### src/rtl/sram_arb_pkg.sv
// sram_arb_pkg: shared constants and port-index type for the two-port SRAM arbiter
package sram_arb_pkg;
  localparam int DEFAULT_ADDR_W = 12;
  localparam int DEFAULT_DATA_W = 15;
  localparam int NUM_PORTS = 2;
  localparam int RESP_DEPTH_FIXED = 2;
  typedef logic [$clog2(NUM_PORTS)-1:0] port_idx_t;
endpackage

### src/rtl/sram_resp_fifo.sv
// sram_resp_fifo: 2-entry in-order read-response FIFO (push/pop/data_i in; data_o head, full_o, empty_o, count_o out)
module sram_resp_fifo #(
  parameter int DW = 15
) (
  input  logic          clk_i,
  input  logic          rst_i,
  input  logic          push_i,
  input  logic          pop_i,
  input  logic [DW-1:0] data_i,
  output logic [DW-1:0] data_o,
  output logic          full_o,
  output logic          empty_o,
  output logic [1:0]    count_o
);
  logic [DW-1:0] mem_q [2];
  logic          wr_q, rd_q;
  logic [1:0]    cnt_q;
  always_ff @(posedge clk_i or posedge rst_i)
    if (rst_i) begin
      mem_q[0] <= '0;
      mem_q[1] <= '0;
      wr_q     <= 1'b0;
      rd_q     <= 1'b0;
      cnt_q    <= 2'd0;
    end else begin
      if (push_i) begin
        mem_q[wr_q] <= data_i;
        wr_q        <= ~wr_q;
      end
      if (pop_i) rd_q <= ~rd_q;
      cnt_q <= cnt_q + 2'(push_i) - 2'(pop_i);
    end
  assign data_o  = mem_q[rd_q];
  assign full_o  = cnt_q == 2'd2;
  assign empty_o = cnt_q == 2'd0;
  assign count_o = cnt_q;
endmodule

### src/rtl/sram_rw_arbiter.sv
// sram_rw_arbiter: round-robin sharing of one RW SRAM port between two valid/ready requesters (req_*/resp_* per port, mem_* to macro)
module sram_rw_arbiter
  import sram_arb_pkg::*;
#(
  parameter int ADDR_W     = DEFAULT_ADDR_W,
  parameter int DATA_W     = DEFAULT_DATA_W,
  parameter int RESP_DEPTH = RESP_DEPTH_FIXED
) (
  input  logic                          clock_i,
  input  logic                          reset_i,
  input  logic [NUM_PORTS-1:0]          req_valid_i,
  output logic [NUM_PORTS-1:0]          req_ready_o,
  input  logic [NUM_PORTS-1:0]          req_wmode_i,
  input  logic [NUM_PORTS*ADDR_W-1:0]   req_addr_i,
  input  logic [NUM_PORTS*DATA_W-1:0]   req_wdata_i,
  output logic [NUM_PORTS-1:0]          resp_valid_o,
  input  logic [NUM_PORTS-1:0]          resp_ready_i,
  output logic [NUM_PORTS*DATA_W-1:0]   resp_data_o,
  output logic [ADDR_W-1:0]             mem_addr_o,
  output logic                          mem_en_o,
  output logic                          mem_wmode_o,
  output logic [DATA_W-1:0]             mem_wdata_o,
  input  logic [DATA_W-1:0]             mem_rdata_i
);
  port_idx_t last_q, rd_port_q, win;
  logic rd_pend_q, wmode_q, acc;
  logic [ADDR_W-1:0] addr_q;
  logic [DATA_W-1:0] wdata_q;
  logic [NUM_PORTS-1:0] pop, push, elig, empty, full;
  logic [1:0] occ [NUM_PORTS];
  for (genvar i = 0; i < NUM_PORTS; i++) begin : g_port
    logic [1:0] cnt;
    assign pop[i]  = resp_valid_o[i] & resp_ready_i[i];
    assign push[i] = rd_pend_q & (rd_port_q == port_idx_t'(i));
    // the read in flight to this port is exactly the one pushed at the next edge
    assign cnt     = occ[i] + 2'(push[i]);
    // a pop this cycle frees a slot early so a stream can run at one read per cycle
    assign elig[i] = !reset_i & req_valid_i[i] &
                     (req_wmode_i[i] | (3'(cnt) < 3'(RESP_DEPTH) + 3'(pop[i])));
    assign resp_valid_o[i] = !empty[i];
    sram_resp_fifo #(.DW(DATA_W)) u_fifo (
      .clk_i   (clock_i),
      .rst_i   (reset_i),
      .push_i  (push[i]),
      .pop_i   (pop[i]),
      .data_i  (mem_rdata_i),
      .data_o  (resp_data_o[i*DATA_W +: DATA_W]),
      .full_o  (full[i]),
      .empty_o (empty[i]),
      .count_o (occ[i])
    );
    a_no_overflow: assert property (@(posedge clock_i) disable iff (reset_i) push[i] |-> !full[i]);
  end
  assign acc         = |elig;
  assign win         = &elig ? ~last_q : port_idx_t'(elig[1]);
  assign req_ready_o = acc ? NUM_PORTS'(1) << win : '0;
  assign mem_en_o    = acc;
  assign mem_addr_o  = acc ? req_addr_i[win*ADDR_W +: ADDR_W] : addr_q;
  assign mem_wdata_o = acc ? req_wdata_i[win*DATA_W +: DATA_W] : wdata_q;
  assign mem_wmode_o = acc ? req_wmode_i[win] : wmode_q;
  always_ff @(posedge clock_i or posedge reset_i)
    if (reset_i) begin
      last_q    <= port_idx_t'(1);
      rd_port_q <= '0;
      rd_pend_q <= 1'b0;
      addr_q    <= '0;
      wdata_q   <= '0;
      wmode_q   <= 1'b0;
    end else begin
      rd_pend_q <= acc & !mem_wmode_o;
      if (acc) begin
        last_q    <= win;
        rd_port_q <= win;
      end
      addr_q  <= mem_addr_o;
      wdata_q <= mem_wdata_o;
      wmode_q <= mem_wmode_o;
    end
endmodule
### config.mk
export PLATFORM = asap7
export DESIGN_NAME = sram_rw_arbiter
export DESIGN_NICKNAME = d
export VERILOG_FILES = /design/src/rtl/sram_arb_pkg.sv /design/src/rtl/sram_resp_fifo.sv /design/src/rtl/sram_rw_arbiter.sv
export SDC_FILE = /design/constraint.sdc
export NUM_CORES = 1
export LEC_CHECK = 0
export ABC_AREA = 1
export BUFFER_PORTS_ARGS = -buffer_cell BUFx2_ASAP7_75t_R
export CORE_MARGIN = 2
export CORE_UTILIZATION = 35
export CORNER = TC
export CTS_CLUSTER_DIAMETER = 10
export DETAILED_ROUTE_END_ITERATION = 16
export SKIP_LAST_GASP = 1
export SLEW_MARGIN = 20
export SYNTH_ARGS = -nofsm -noshare
export SYNTH_HDL_FRONTEND = slang
export SYNTH_SLANG_ARGS = --single-unit
### constraint.sdc
# times in ps, capacitances in fF
create_clock -name clock_i -period 964 [get_ports clock_i]
set_input_delay 192.8 -clock clock_i [delete_from_list [all_inputs] [get_ports clock_i]]
set_output_delay 192.8 -clock clock_i [all_outputs]
set_load 2 [all_outputs]
After elaboration in Yosys (flattened, before gate mapping)

Cells that the tools add are included.

Register bits after elaboration: 99
Input port bits: 77
Output and inout bits: 63
Logic and storage cells: 86

Add/sub/neg operators: 6
$mul: 2
$lt $le $gt $ge: 9
Shifts and indexed selects: 3
Multiplexer cells: 19
Bitwise operators: 21
Reduce and logical (&&, ||, !) cells: 10

Operators by type and width:

| cell                                                                 | count |
|---|---|
| 15-bit 2-to-1 mux                                                    | 9 |
| 30-bit bitwise mux                                                   | 2 |
| 15-bit demux with 1-bit select                                       | 2 |
| 30-bit by 6-bit variable part select with 15-bit output              | 1 |
| 24-bit by 6-bit variable part select with 12-bit output              | 1 |
| 12-bit 2-to-1 mux                                                    | 1 |
| 1-bit AND                                                            | 9 |
| 2-bit greater-or-equal comparator, second input constant             | 4 |
| 1-bit NOT with 2-bit output                                          | 4 |
| 2-bit by 1-bit adder with 3-bit output, first input constant         | 2 |
| 2-bit by 3-bit < comparator with 1-bit output                        | 2 |
| 1-bit NOT                                                            | 6 |
| 1-bit by 4-bit multiplier with 5-bit output, second input constant   | 1 |
| 2-bit by 1-bit adder with 2-bit output                               | 2 |
| 1-bit logical NOT                                                    | 4 |
| 2-bit logical NOT                                                    | 2 |
| 2-bit by 1-bit < comparator with 1-bit output, second input constant | 2 |
| 1-bit 2-to-1 mux                                                     | 4 |
| 2-bit by 1-bit subtractor with 2-bit output                          | 2 |
| 1-bit by 2-bit multiplier with 3-bit output, second input constant   | 1 |
| 1-bit logical AND                                                    | 2 |
| 1-bit by 2-bit < comparator with 1-bit output, second input constant | 1 |
| 2-bit 2-to-1 mux                                                     | 1 |
| 1-bit bitwise OR                                                     | 2 |
| other kinds (3)                                                      | 3 |

Depth between registers and ports, before layout

Gate-level depths: netlist (run 1).

Depth after elaboration: 14
Depth in mapped cells: 12
Mapped depth without buffers: 9

By module

Synthesis (run 1) repeated with hierarchy kept, for this count alone.

Cells, all modules: 552
Area, all modules: 82.246 um^2

Modules (own cells, without submodules):

| module          | instances | cells an instance | area each (um^2) | sequential area each (um^2) |
|---|---|---|---|---|
| sram_resp_fifo  | 2         | 172               | 25.034           | 12.889 |
| sram_rw_arbiter | 1         | 208               | 32.178           | 11.751 |

Least setup slack after synthesis (run 1)

Ideal clock, no wire load.

Kind: input to output
Start point: input port reset_i
End point: output port mem_wdata_o[3]
Arrival: 704.7 ps
Required time: 771.2 ps
Path slack: 66.5 ps
Stages on the path: 9
Cells stage by stage: INVx1 AND2x2 INVx1 AOI21x1 BUFx6f BUFx3 AND2x2 NAND2x1 NAND3x1

Word-level cells in the longest chain between the ends: 8

Ends and longest elaborated chain:

| element                                                 | RTL line              | text |
|---|---|---|
| from (decl)                                             | sram_rw_arbiter.sv:10 | `input logic reset_i,` |
| 1-bit logical NOT (no source line) *                    | n/a                   |  |
| 1-bit AND (2 in series)                                 | sram_rw_arbiter.sv:38 | `assign elig[i] = !reset_i & req_valid_i[i] &` |
| 2-bit AND reduction                                     | sram_rw_arbiter.sv:55 | `assign win = &elig ? ~last_q : port_idx_t'(elig[1]);` |
| 1-bit 2-to-1 mux                                        | sram_rw_arbiter.sv:55 |  |
| 1-bit by 4-bit multiplier with 5-bit output             | sram_rw_arbiter.sv:59 | `assign mem_wdata_o = acc ? req_wdata_i[win*DATA_W +: DATA_W] : wdata_q;` |
| 30-bit by 6-bit variable part select with 15-bit output | sram_rw_arbiter.sv:59 |  |
| 15-bit 2-to-1 mux *                                     | sram_rw_arbiter.sv:59 |  |
| to (decl)                                               | sram_rw_arbiter.sv:22 | `output logic [DATA_W-1:0] mem_wdata_o,` |

Every way passes the cells marked *; elsewhere a longest branch is shown, timed or not.

Worst setup path after layout (run 1)

Start point: register rd_port_q
End point: output port mem_addr_o[3]

Word-level cells in the longest chain between the ends: 11

Ends and longest elaborated chain:

| element                                                 | RTL line              | text |
|---|---|---|
| from (decl)                                             | sram_rw_arbiter.sv:25 | `port_idx_t last_q, rd_port_q, win;` |
| from (signal assigned)                                  | sram_rw_arbiter.sv:73 | `rd_port_q <= win;` |
| 1-bit NOT                                               | sram_rw_arbiter.sv:34 | `assign push[i] = rd_pend_q & (rd_port_q == port_idx_t'(i));` |
| 1-bit AND                                               | sram_rw_arbiter.sv:34 |  |
| 2-bit by 1-bit adder with 2-bit output                  | sram_rw_arbiter.sv:36 | `assign cnt = occ[i] + 2'(push[i]);` |
| 2-bit by 3-bit < comparator with 1-bit output           | sram_rw_arbiter.sv:39 | `(req_wmode_i[i] \| (3'(cnt) < 3'(RESP_DEPTH) + 3'(pop[i])));` |
| 1-bit bitwise OR                                        | sram_rw_arbiter.sv:39 |  |
| 1-bit AND                                               | sram_rw_arbiter.sv:38 |  |
| 2-bit AND reduction                                     | sram_rw_arbiter.sv:55 |  |
| 1-bit 2-to-1 mux                                        | sram_rw_arbiter.sv:55 |  |
| 1-bit by 2-bit multiplier with 3-bit output             | sram_rw_arbiter.sv:58 | `assign mem_addr_o = acc ? req_addr_i[win*ADDR_W +: ADDR_W] : addr_q;` |
| 24-bit by 6-bit variable part select with 12-bit output | sram_rw_arbiter.sv:58 |  |
| 12-bit 2-to-1 mux *                                     | sram_rw_arbiter.sv:58 |  |
| to (decl)                                               | sram_rw_arbiter.sv:19 | `output logic [ADDR_W-1:0] mem_addr_o,` |

Marked as above.

==> impl_metrics.py, run 1 <==
metrics = {
    "global_route": {
        "grt_pass1_wl_mm": 2.76,
        "gr-total-overflow": 0,
        "use_m4_pct": 4.42,
        "grt_pass1_vias": 4915,
        "use_m3_pct": 10.3,
        "busiest_layer": "M2",
        "grtUsageTotal_pct": 5.94,
        "grt_max_degree": 69,
        "globalRoutem2Util_pct": 12.9,
    },
    "critical_path": {
        "cp_max_fo": 20,
        "slowest_delay_ps": 95,
        "r2r_cells": 10,
        "critPathRequiredTime_ps": 771,
        "reg2reg_from": "rd_port_q",
        "rrSetupSlack_ps": 490,
        "crit_top_cell": "NAND2x1",
        "end_kind": "output pin",
        "crit_type": "reg -> out",
        "path_cells": "NOR2x2 > NAND2x1 > AOI21x1 > INVx2 > NAND2x1 > OAI21x1 > AOI21x1 > BUFx3 > NAND2x1 > NAND3x1 > BUFx2",
        "arrival_ps": 547,
        "r2r-end": "addr_q[3]",
        "worstSetupEndpoint": "mem_addr_o[3]",
        "cp_slowest_cell": "DFFASRHQNx1",
        "cp-startpoint": "rd_port_q",
        "critPathLaunchType": "register",
    },
    "detailed_routing": {
        "num_vias": 5460,
        "wl_per_cell_um": 2.03,
        "drt_iter0_markers": 160,
        "drc": 0,
        "drt-pass1-iter-count": 4,
        "vias_per_cell": 6.13,
        "drt_wl_total_mm": 1.81,
        "antenna_left": 0,
    },
    "sta": {
        "timing.hold.ws_ps": 67.6,
        "fmax_mhz": 1350,
        "hold_viol": 0,
        "setup_viol": 0,
        "rsz0062_at_grt": "false",
        "period_minus_slack_ps": 740,
        "fin_skew_ps": 4.49,
        "setup_tns_ps": 0,
        "tightest_slew_ps": 228,
        "maxSlewHeadroom_pct": 28.6,
        "setup_ws_ps": 224,
        "maxSlewViolCount": 0,
        "period_share_pct": 76.8,
    },
    "clock_network": {
        "clk_pin_slew_ps": 31,
        "clockBufferDepth": 2,
        "cts.htree.levels": 3,
        "ctsHoldBuffers": 0,
        "insertion_delay_ps": 67,
        "cts_resized": 0,
        "cts-root-buf": "BUFx4",
        "numCtsBuffers": 9,
        "postCtsSetupBuffers": 0,
        "numClockSinks": 99,
        "cts_tree": "done",
    },
    "yosys": {
        "async_flop_share_pct": 100,
        "synth_top_area_share_pct": 46.9,
        "synth_top_cell_by_area": "DFFASRHQNx1",
        "syn_area_um2": 80.0,
        "yosysSeqAreaShare_pct": 46.9,
        "syn_inst": 554,
        "synth_seq_cells": 99,
        "yosysWarningCount": 1,
        "synth_top_flop_cell": "DFFASRHQNx1",
        "synth.distinct_cells": 27,
        "synth.avg_cell_area_um2": 0.144,
        "synth_area_leaders": "DFFASRHQNx1, AO21x1, NAND2x1",
    },
    "layout": {
        "seqCellArea_um2": 37.5,
        "area_delta_synth_final_pct": 21.2,
        "final_util_pct": 43.3,
        "drive_above_1_share_pct": 29.7,
        "multi_input_area_um2": 36.6,
        "final_area_um2": 97.0,
        "n_antenna_cell": 0,
        "final_common_cell": "BUFx2",
        "layout_common_cells": "BUFx2, DFFASRHQNx1, TIEHIx1",
        "fin_cells": 891,
        "fillers": 1214,
        "layout.nets": 853,
    },
    "floorplanning": {
        "io_pins": 140,
        "die_w_um": 19.1,
        "die_h_um": 19.1,
        "dieArea_um2": 365,
        "initial_utilization_pct": 35.8,
        "num_rows": 55,
        "core_area_um2": 224,
    },
    "pwr": {
        "power.leakage_nw": 60.7,
        "p_total_mw": 0.601,
        "vdd.ir_drop.worst_uv": 1710,
        "power.density_nw_per_um2": 6200,
    },
    "placement": {
        "dp.cells": 875,
        "hpwl_mm": 1.32,
        "placed_area_um2": 94.9,
        "dp_worst_setup_slack_ps": 233,
        "io_buffers": 139,
        "gp_congestion": 0.529,
    },
    "hold_path": {
        "hold_path.class": "reg -> reg",
    },
    "job": {
        "max_cap_viol_count": 0,
    },
    "outcome": {
        "status": "finished clean",
    },
}
-- sequential cells by signal, indices dropped and copies added, names as in the netlist --
register / flops
g_port.u_fifo.mem_q: 60
wdata_q: 15
addr_q: 12
g_port.u_fifo.count_o: 4
g_port.u_fifo.rd_q: 2
g_port.u_fifo.wr_q: 2
last_q: 1
rd_pend_q: 1
rd_port_q: 1
wmode_q: 1
-- kinds of logic (layout without fill, tap and decap cells) --
group,Yosys count,after routing,synth area share (%)
buf+inv,82,211,7.34
other cells,1,99,0.0547
flops,99,99,46.9
compound gates,106,106,12.4
xor+xnor,9,9,1.82
simple gates,257,257,31.5
-- cell usage after synthesis (2+ instances only) --
library cell and number:
BUFx2 20, OR3x1 28, DFFASRHQNx1 99, BUFx6f 10
XOR2x2 6, BUFx3 4, AOI21x1 5, NOR2x1 67
NAND2x1 73, AO21x1 79, INVx1 43, AND2x2 30
OA21x2 15, OAI21x1 6, NOR3x1 2, XNOR2x2 2
BUFx12f 2, NAND2x2 8, AND3x1 19, INVx2 2
NAND3x1 28
-- power by group --
group	internal, mW	total [mW]	switching [mW]	leakage, nW
Clock	0.0257	0.0711	0.0453	2.09
Combinational	0.147	0.297	0.150	41.8
Sequential	0.193	0.233	0.0396	16.7
-- worst max-delay path: cells and delay by family, from the launching register on --
kind | cells | cell delay (ps)
buf+inv | 3 | 102
flops | 1 | 95
compound gates | 3 | 124
simple gates | 5 | 149
-- area by class of cell --
cell class / instances / area share (%)
repair buffers: 149 / 11.5
flip-flops and latches: 99 / 38.7
well taps: 110 / 3.31
inverters: 46 / 2.18
multi-input cells: 372 / 37.7
clock inverters: 5 / 0.962
clock buffers: 11 / 1.23
tie cells: 99 / 4.46
-- layer usage --
metal  wire length [um]  share of wire [%]  vias up
M7                    0                  0        -
M6                    0                  0        0
M5                   67                3.7        2
M4                  279                 15       69
M3                  775                 43      303
M2                  690                 38     2977
M1                    -                  -     2109
-- worst min-delay path by stage --
stage | to | start | depth (start not counted)
2_1_floorplan | g_port[1].u_fifo.mem_q[0] | g_port[1].u_fifo.mem_q[0] | 2
3_3_place_gp | addr_q[10] | addr_q[10] | 2
3_5_place_dp | addr_q[10] | addr_q[10] | 2
4_1_cts | g_port[1].u_fifo.mem_q[1] | g_port[1].u_fifo.mem_q[1] | 2
5_1_grt | g_port[1].u_fifo.mem_q[8] | g_port[1].u_fifo.mem_q[8] | 2
6_report | g_port[1].u_fifo.mem_q[1] | g_port[1].u_fifo.mem_q[1] | 2
(Power assumes the default switching activity.)
==> run 2: changes to the inputs <==
Settings changed: ABC_AREA 1 to 0.
Clock period 964 ps to 600 ps, I/O delays scaled along.
==> run 2 against run 1 <==
Effect of this change: setup slack got worse by 180 ps; sequential share of layout area up 2.5 points; via count shrank 4.7%; power up 51%; combinational power rose by 43%; hold slack got worse by 12 ps; non-clock buffer count increased by 3.
==> impl_metrics.py, run 2 <==
metrics = {
    "sta": {
        "rsz0062_at_grt": "false",
        "tightest_slew_ps": 236,
        "maxSlewHeadroom_pct": 26.3,
        "fin_skew_ps": 4.59,
        "period_minus_slack_ps": 555,
        "period_share_pct": 92.4,
        "timing.hold.ws_ps": 55.6,
        "setup_tns_ps": 0,
        "fmax_mhz": 1800,
        "maxSlewViolCount": 0,
        "setup_viol": 0,
        "hold_viol": 0,
    },
    "global_route": {
        "grt_pass1_vias": 4960,
        "gr-total-overflow": 0,
        "grt_max_degree": 99,
        "grtUsageTotal_pct": 6.06,
        "grt_pass1_wl_mm": 2.67,
    },
    "layout": {
        "largest_reg_flops": 60,
        "layout_common_cells": "BUFx2, DFFASRHQNx1, TIEHIx1",
        "final_common_cell": "BUFx2",
        "layout.nets": 792,
        "drive_above_1_share_pct": 43.1,
        "regMostFlops": "g_port.u_fifo.mem_q",
        "n_antenna_cell": 0,
        "area_delta_synth_final_pct": 24.6,
        "top_regs": "g_port.u_fifo.mem_q (60), wdata_q (15), addr_q (12)",
    },
    "critical_path": {
        "rrSetupSlack_ps": 237,
        "reg2reg_from": "rd_port_q",
        "arrival_ps": 435,
        "crit_type": "reg -> out",
        "r2r_cells": 7,
        "r2r-end": "wdata_q[8]",
        "end_kind": "output pin",
        "cp_max_fo": 29,
        "critPathLaunchType": "register",
        "critPathRequiredTime_ps": 480,
    },
    "yosys": {
        "synth.avg_cell_area_um2": 0.151,
        "synthTopCellsByCount": "DFFASRHQNx1, NAND2x1, OA21x2",
        "syn_area_um2": 73.2,
        "synth.distinct_cells": 29,
        "synth_seq_cells": 99,
        "synth_top_cell_by_area": "DFFASRHQNx1",
        "async_flop_share_pct": 100,
        "synth_top_area_share_pct": 51.3,
        "synth_area_leaders": "DFFASRHQNx1, OA21x2, NAND2x1",
        "syn_inst": 486,
        "yosysSeqAreaShare_pct": 51.3,
        "synth_top_flop_cell": "DFFASRHQNx1",
        "yosysWarningCount": 1,
        "yosysMostFrequentCell": "DFFASRHQNx1",
    },
    "clock_network": {
        "insertion_delay_ps": 66,
        "cts.htree.levels": 3,
        "clockBufferDepth": 2,
        "postCtsSetupBuffers": 0,
        "numClockSinks": 99,
        "numCtsBuffers": 9,
        "ctsHoldBuffers": 0,
        "cts_resized": 0,
        "cts-root-buf": "BUFx4",
        "clk_pin_slew_ps": 27,
        "cts_tree": "done",
    },
    "detailed_routing": {
        "vias_per_cell": 6.32,
        "drt_iter0_markers": 159,
        "num_vias": 5205,
        "drt-pass1-iter-count": 5,
        "drt_wl_total_mm": 1.69,
        "drc": 0,
        "wl_per_cell_um": 2.04,
        "antenna_left": 0,
    },
    "floorplanning": {
        "initial_utilization_pct": 36.3,
        "io_pins": 140,
        "die_w_um": 18.5,
        "dieArea_um2": 341,
        "core_area_um2": 202,
        "num_rows": 52,
        "die_h_um": 18.5,
    },
    "placement": {
        "gp_congestion": 0.562,
        "io_buffers": 139,
        "hpwl_mm": 1.27,
    },
    "hold_path": {
        "hold_path.class": "in -> async",
    },
    "pwr": {
        "power.density_nw_per_um2": 9970,
        "p_sw_mw": 0.319,
        "p_int_mw": 0.590,
        "switching_share_pct": 35.1,
        "p_comb_share_pct": 46.7,
        "power_frac_seq_pct": 41.4,
        "pwr-share-clk_pct": 11.9,
        "power.leakage_nw": 57.9,
        "vdd.ir_drop.worst_uv": 2470,
    },
    "job": {
        "max_cap_viol_count": 0,
    },
    "outcome": {
        "status": "finished clean",
    },
}
[run 2: critical path, cell delays in order (launching register included)]
cell and delay, ps:
DFFASRHQNx1 98, OR3x1 50, OR3x1 32, AO21x2 32, AND2x2 25, OAI21x1 12, BUFx3 42, AO221x2 47
BUFx2 24
[run 2: cell families (layout without fill, tap and decap cells)]
logic type	after synthesis	after routing	share of synthesized area, %
xor gates and xnor gates	8	8	1.75
DFF	99	99	51.3
AOI/OAI and AO/OA	136	136	21.7
buffers and inverters	100	236	7.83
and+or+nand+nor	142	142	17.4
other	1	99	0.0597
[run 2: power groups by stage]
stage	Clock, mW	Combinational, mW	Sequential [mW]
after global routing	0.116	0.450	0.383
after global placement	0	0.423	0.381
after detailed placement	0	0.429	0.383
after floorplan	0	0.335	0.365
after CTS	0.111	0.431	0.377
final	0.108	0.424	0.376
[run 2: worst max-delay path by stage]
stage,from,to,depth (start not counted)
after floorplan,reset_i,mem_addr_o[10],6
after global placement,resp_ready_i[1],mem_wdata_o[8],9
after detailed placement,resp_ready_i[1],mem_wdata_o[9],9
after CTS,rd_port_q,mem_wdata_o[10],8
after global routing,rd_port_q,mem_wdata_o[2],8
final,rd_port_q,mem_wdata_o[10],8
[run 2: cell type report]
| type | instances | area, um^2 |
|---|---|---|
| fill | 1033 | 110 |
| sequential | 99 | 37.5 |
| multi-input combinational | 286 | 29.9 |
| timing repair buffer | 152 | 11.7 |
| tie | 99 | 4.33 |
| inverter | 68 | 3.06 |
| tap | 104 | 3.03 |
| clock buffer | 15 | 1.59 |
| clock inverter | 1 | 0.0729 |
[run 2: per-layer routing]
layer,track usage (%),wire [um]
M5,1.86,57
M2,12.7,623
M6,0,0
M7,0,0
M3,10.5,715
M4,5.06,287
[run 2: metrics by stage]
step / util [%] / total power [mW] / std cells / setup slack [ps] / area [um^2]
detailed placement: 44.4 / 0.812 / 808 / 84.2 / 89.5
CTS: 45.2 / 0.919 / 824 / 45.5 / 91.2
floorplan: - / 0.701 / 584 / 39.0 / 77.5
global route: 45.2 / 0.949 / 824 / 29.2 / 91.2
finish: 45.2 / 0.909 / 824 / 45.3 / 91.2
global placement: 44.0 / 0.804 / 802 / 86.0 / 88.7
==> run 3: changes to the inputs <==
Settings changed: CTS_BUF_LIST set to BUFx8_ASAP7_75t_R.
==> run 3 against run 2 <==
Effect of this change: via count decreased by 0.25%; non-clock buffer count unchanged; setup slack improved by 14 ps; first-iteration DRC count increased by 0.63%; design area increased by 0.43%; power increased by 1.7%; utilization increased by 0.20 points; clock power increased by 14%; clock-buffer cell count decreased by 5; flip-flop and latch count unchanged; die area unchanged.
==> impl_metrics.py, run 3 (synthesis results as in run 2) <==
metrics = {
    "critical_path": {
        "arrival_ps": 420,
        "crit_type": "reg -> out",
        "end_kind": "output pin",
        "critPathLaunchType": "register",
        "cp_max_fo": 29,
        "path_cells": "OR3x1 > OR3x1 > AO21x2 > AND2x2 > OAI21x1 > BUFx3 > AO221x2 > BUFx2",
        "critPathRequiredTime_ps": 480,
        "path_delay_family": "simple AND/OR/NAND/NOR gates",
        "crit_top_cell": "OR3x1",
        "cp_num_buf_inv": 2,
        "cp_slowest_cell": "DFFASRHQNx1",
        "slowest_delay_ps": 95,
    },
    "detailed_routing": {
        "antenna_left": 0,
        "wl_m2_um": 618,
        "wl_per_cell_um": 2.05,
        "drt-pass1-iter-count": 5,
        "num_vias": 5192,
        "drc": 0,
        "wl_m3_um": 717,
        "drt_iter0_markers": 160,
        "drt_wl_total_mm": 1.69,
        "m4_length_um": 294,
        "vias_per_cell": 6.30,
    },
    "layout": {
        "area_delta_synth_final_pct": 25.1,
        "final_area_um2": 91.6,
        "drive_above_1_share_pct": 42.5,
        "fillers": 1035,
        "top_regs": "g_port.u_fifo.mem_q (60), wdata_q (15), addr_q (12)",
        "n_antenna_cell": 0,
        "layout.nets": 792,
        "regMostFlops": "g_port.u_fifo.mem_q",
        "final_util_pct": 45.4,
        "fin_cells": 824,
        "final_common_cell": "BUFx2",
        "layout_common_cells": "BUFx2, DFFASRHQNx1, TIEHIx1",
        "largest_reg_flops": 60,
    },
    "global_route": {
        "gr-total-overflow": 0,
        "grtUsageTotal_pct": 6.06,
        "grt_max_degree": 99,
        "grt_pass1_wl_mm": 2.68,
        "grt_pass1_vias": 4968,
    },
    "sta": {
        "period_minus_slack_ps": 540,
        "period_share_pct": 90.0,
        "hold_viol": 0,
        "maxSlewHeadroom_pct": 26.1,
        "setup_ws_ps": 59.8,
        "tightest_slew_ps": 236,
        "fin_skew_ps": 3.77,
        "fmax_mhz": 1850,
        "rsz0062_at_grt": "false",
        "timing.hold.ws_ps": 64.7,
        "maxSlewViolCount": 0,
        "setup_viol": 0,
        "setup_tns_ps": 0,
    },
    "pwr": {
        "pwr-share-clk_pct": 13.3,
        "p_comb_share_pct": 45.9,
        "power.leakage_nw": 58.5,
        "power_frac_seq_pct": 40.8,
        "power.density_nw_per_um2": 10100,
        "vdd.ir_drop.worst_uv": 2500,
        "p_int_mw": 0.604,
        "p_sw_mw": 0.321,
        "p_total_mw": 0.925,
        "switching_share_pct": 34.7,
    },
    "floorplanning": {
        "initial_utilization_pct": 36.3,
        "num_rows": 52,
        "io_pins": 140,
        "die_w_um": 18.5,
        "core_area_um2": 202,
        "dieArea_um2": 341,
        "die_h_um": 18.5,
    },
    "hold_path": {
        "hold_path.class": "reg -> reg",
    },
    "clock_network": {
        "cts-root-buf": "BUFx8",
        "clk_pin_slew_ps": 19,
        "clockBufferDepth": 2,
        "cts_resized": 0,
        "ctsHoldBuffers": 0,
        "numCtsBuffers": 9,
        "cts.htree.levels": 3,
        "numClockSinks": 99,
        "cts_tree": "done",
        "postCtsSetupBuffers": 0,
        "insertion_delay_ps": 55,
    },
    "placement": {
        "dp_worst_setup_slack_ps": 84.2,
        "placed_area_um2": 89.5,
        "hpwl_mm": 1.27,
        "gp_congestion": 0.562,
        "io_buffers": 139,
        "dp.cells": 808,
    },
    "outcome": {
        "status": "finished clean",
    },
    "job": {
        "max_cap_viol_count": 0,
    },
}
[run 3: cell types whose count changed in the layout (fill, tap and decap cells not counted)]
cell / change
INVx1: +4
BUFx4: -9
BUFx2: -4
BUFx8: +9
INVx2: +1
BUFx10: -1
[run 3: power groups by stage]
stage          registers, mW  logic [mW]  clock network (mW)
6_report               0.378       0.424               0.123
5_1_grt                0.384       0.450               0.131
4_1_cts                0.378       0.431               0.126
3_5_place_dp           0.383       0.429                   0
3_3_place_gp           0.381       0.423                   0
2_1_floorplan          0.365       0.335                   0
[run 3: worst register-to-register path, stage delays in order, from the launching register on]
cell and delay, ps:
DFFASRHQNx1 95, OR3x1 51, OR3x1 32, AO21x2 32, AND2x2 25, OAI21x1 12
BUFx3 42, AO221x2 53
[run 3: path summary, 6_finish.rpt]
check                           from                    endpoint  slack (ps)  cells after the start
max                        rd_port_q             mem_wdata_o[10]          60                      8
min                          wmode_q                     wmode_q          65                      1
max reg2reg                rd_port_q                  wdata_q[8]         241                      7
min reg2reg                  wmode_q                     wmode_q          65                      1
max in group asynchronous    reset_i  g_port[0].u_fifo.mem_q[20]         427                      3
min in group asynchronous    reset_i                      last_q          68                      2
[run 3: cell type report]
| cell class | count | area [um^2] | area share, % |
|---|---|---|---|
| Inverter | 68 | 3.06 | 3.34 |
| Tie cell | 99 | 4.33 | 4.73 |
| Clock inverter | 6 | 0.306 | 0.334 |
| Clock buffer | 10 | 1.75 | 1.91 |
| Multi-Input combinational cell | 286 | 29.9 | 32.6 |
| Sequential cell | 99 | 37.5 | 41.0 |
| Timing Repair Buffer | 152 | 11.7 | 12.8 |
| Tap cell | 104 | 3.03 | 3.31 |
[run 3: layer usage]
layer | track usage (%) | part of all wire, % | up-vias
M7 | 0 | 0 | -
M6 | 0 | 0 | 0
M5 | 1.79 | 3.4 | 0
M4 | 5.06 | 17 | 69
M3 | 10.6 | 42 | 344
M2 | 12.7 | 37 | 2821
M1 | - | - | 1958
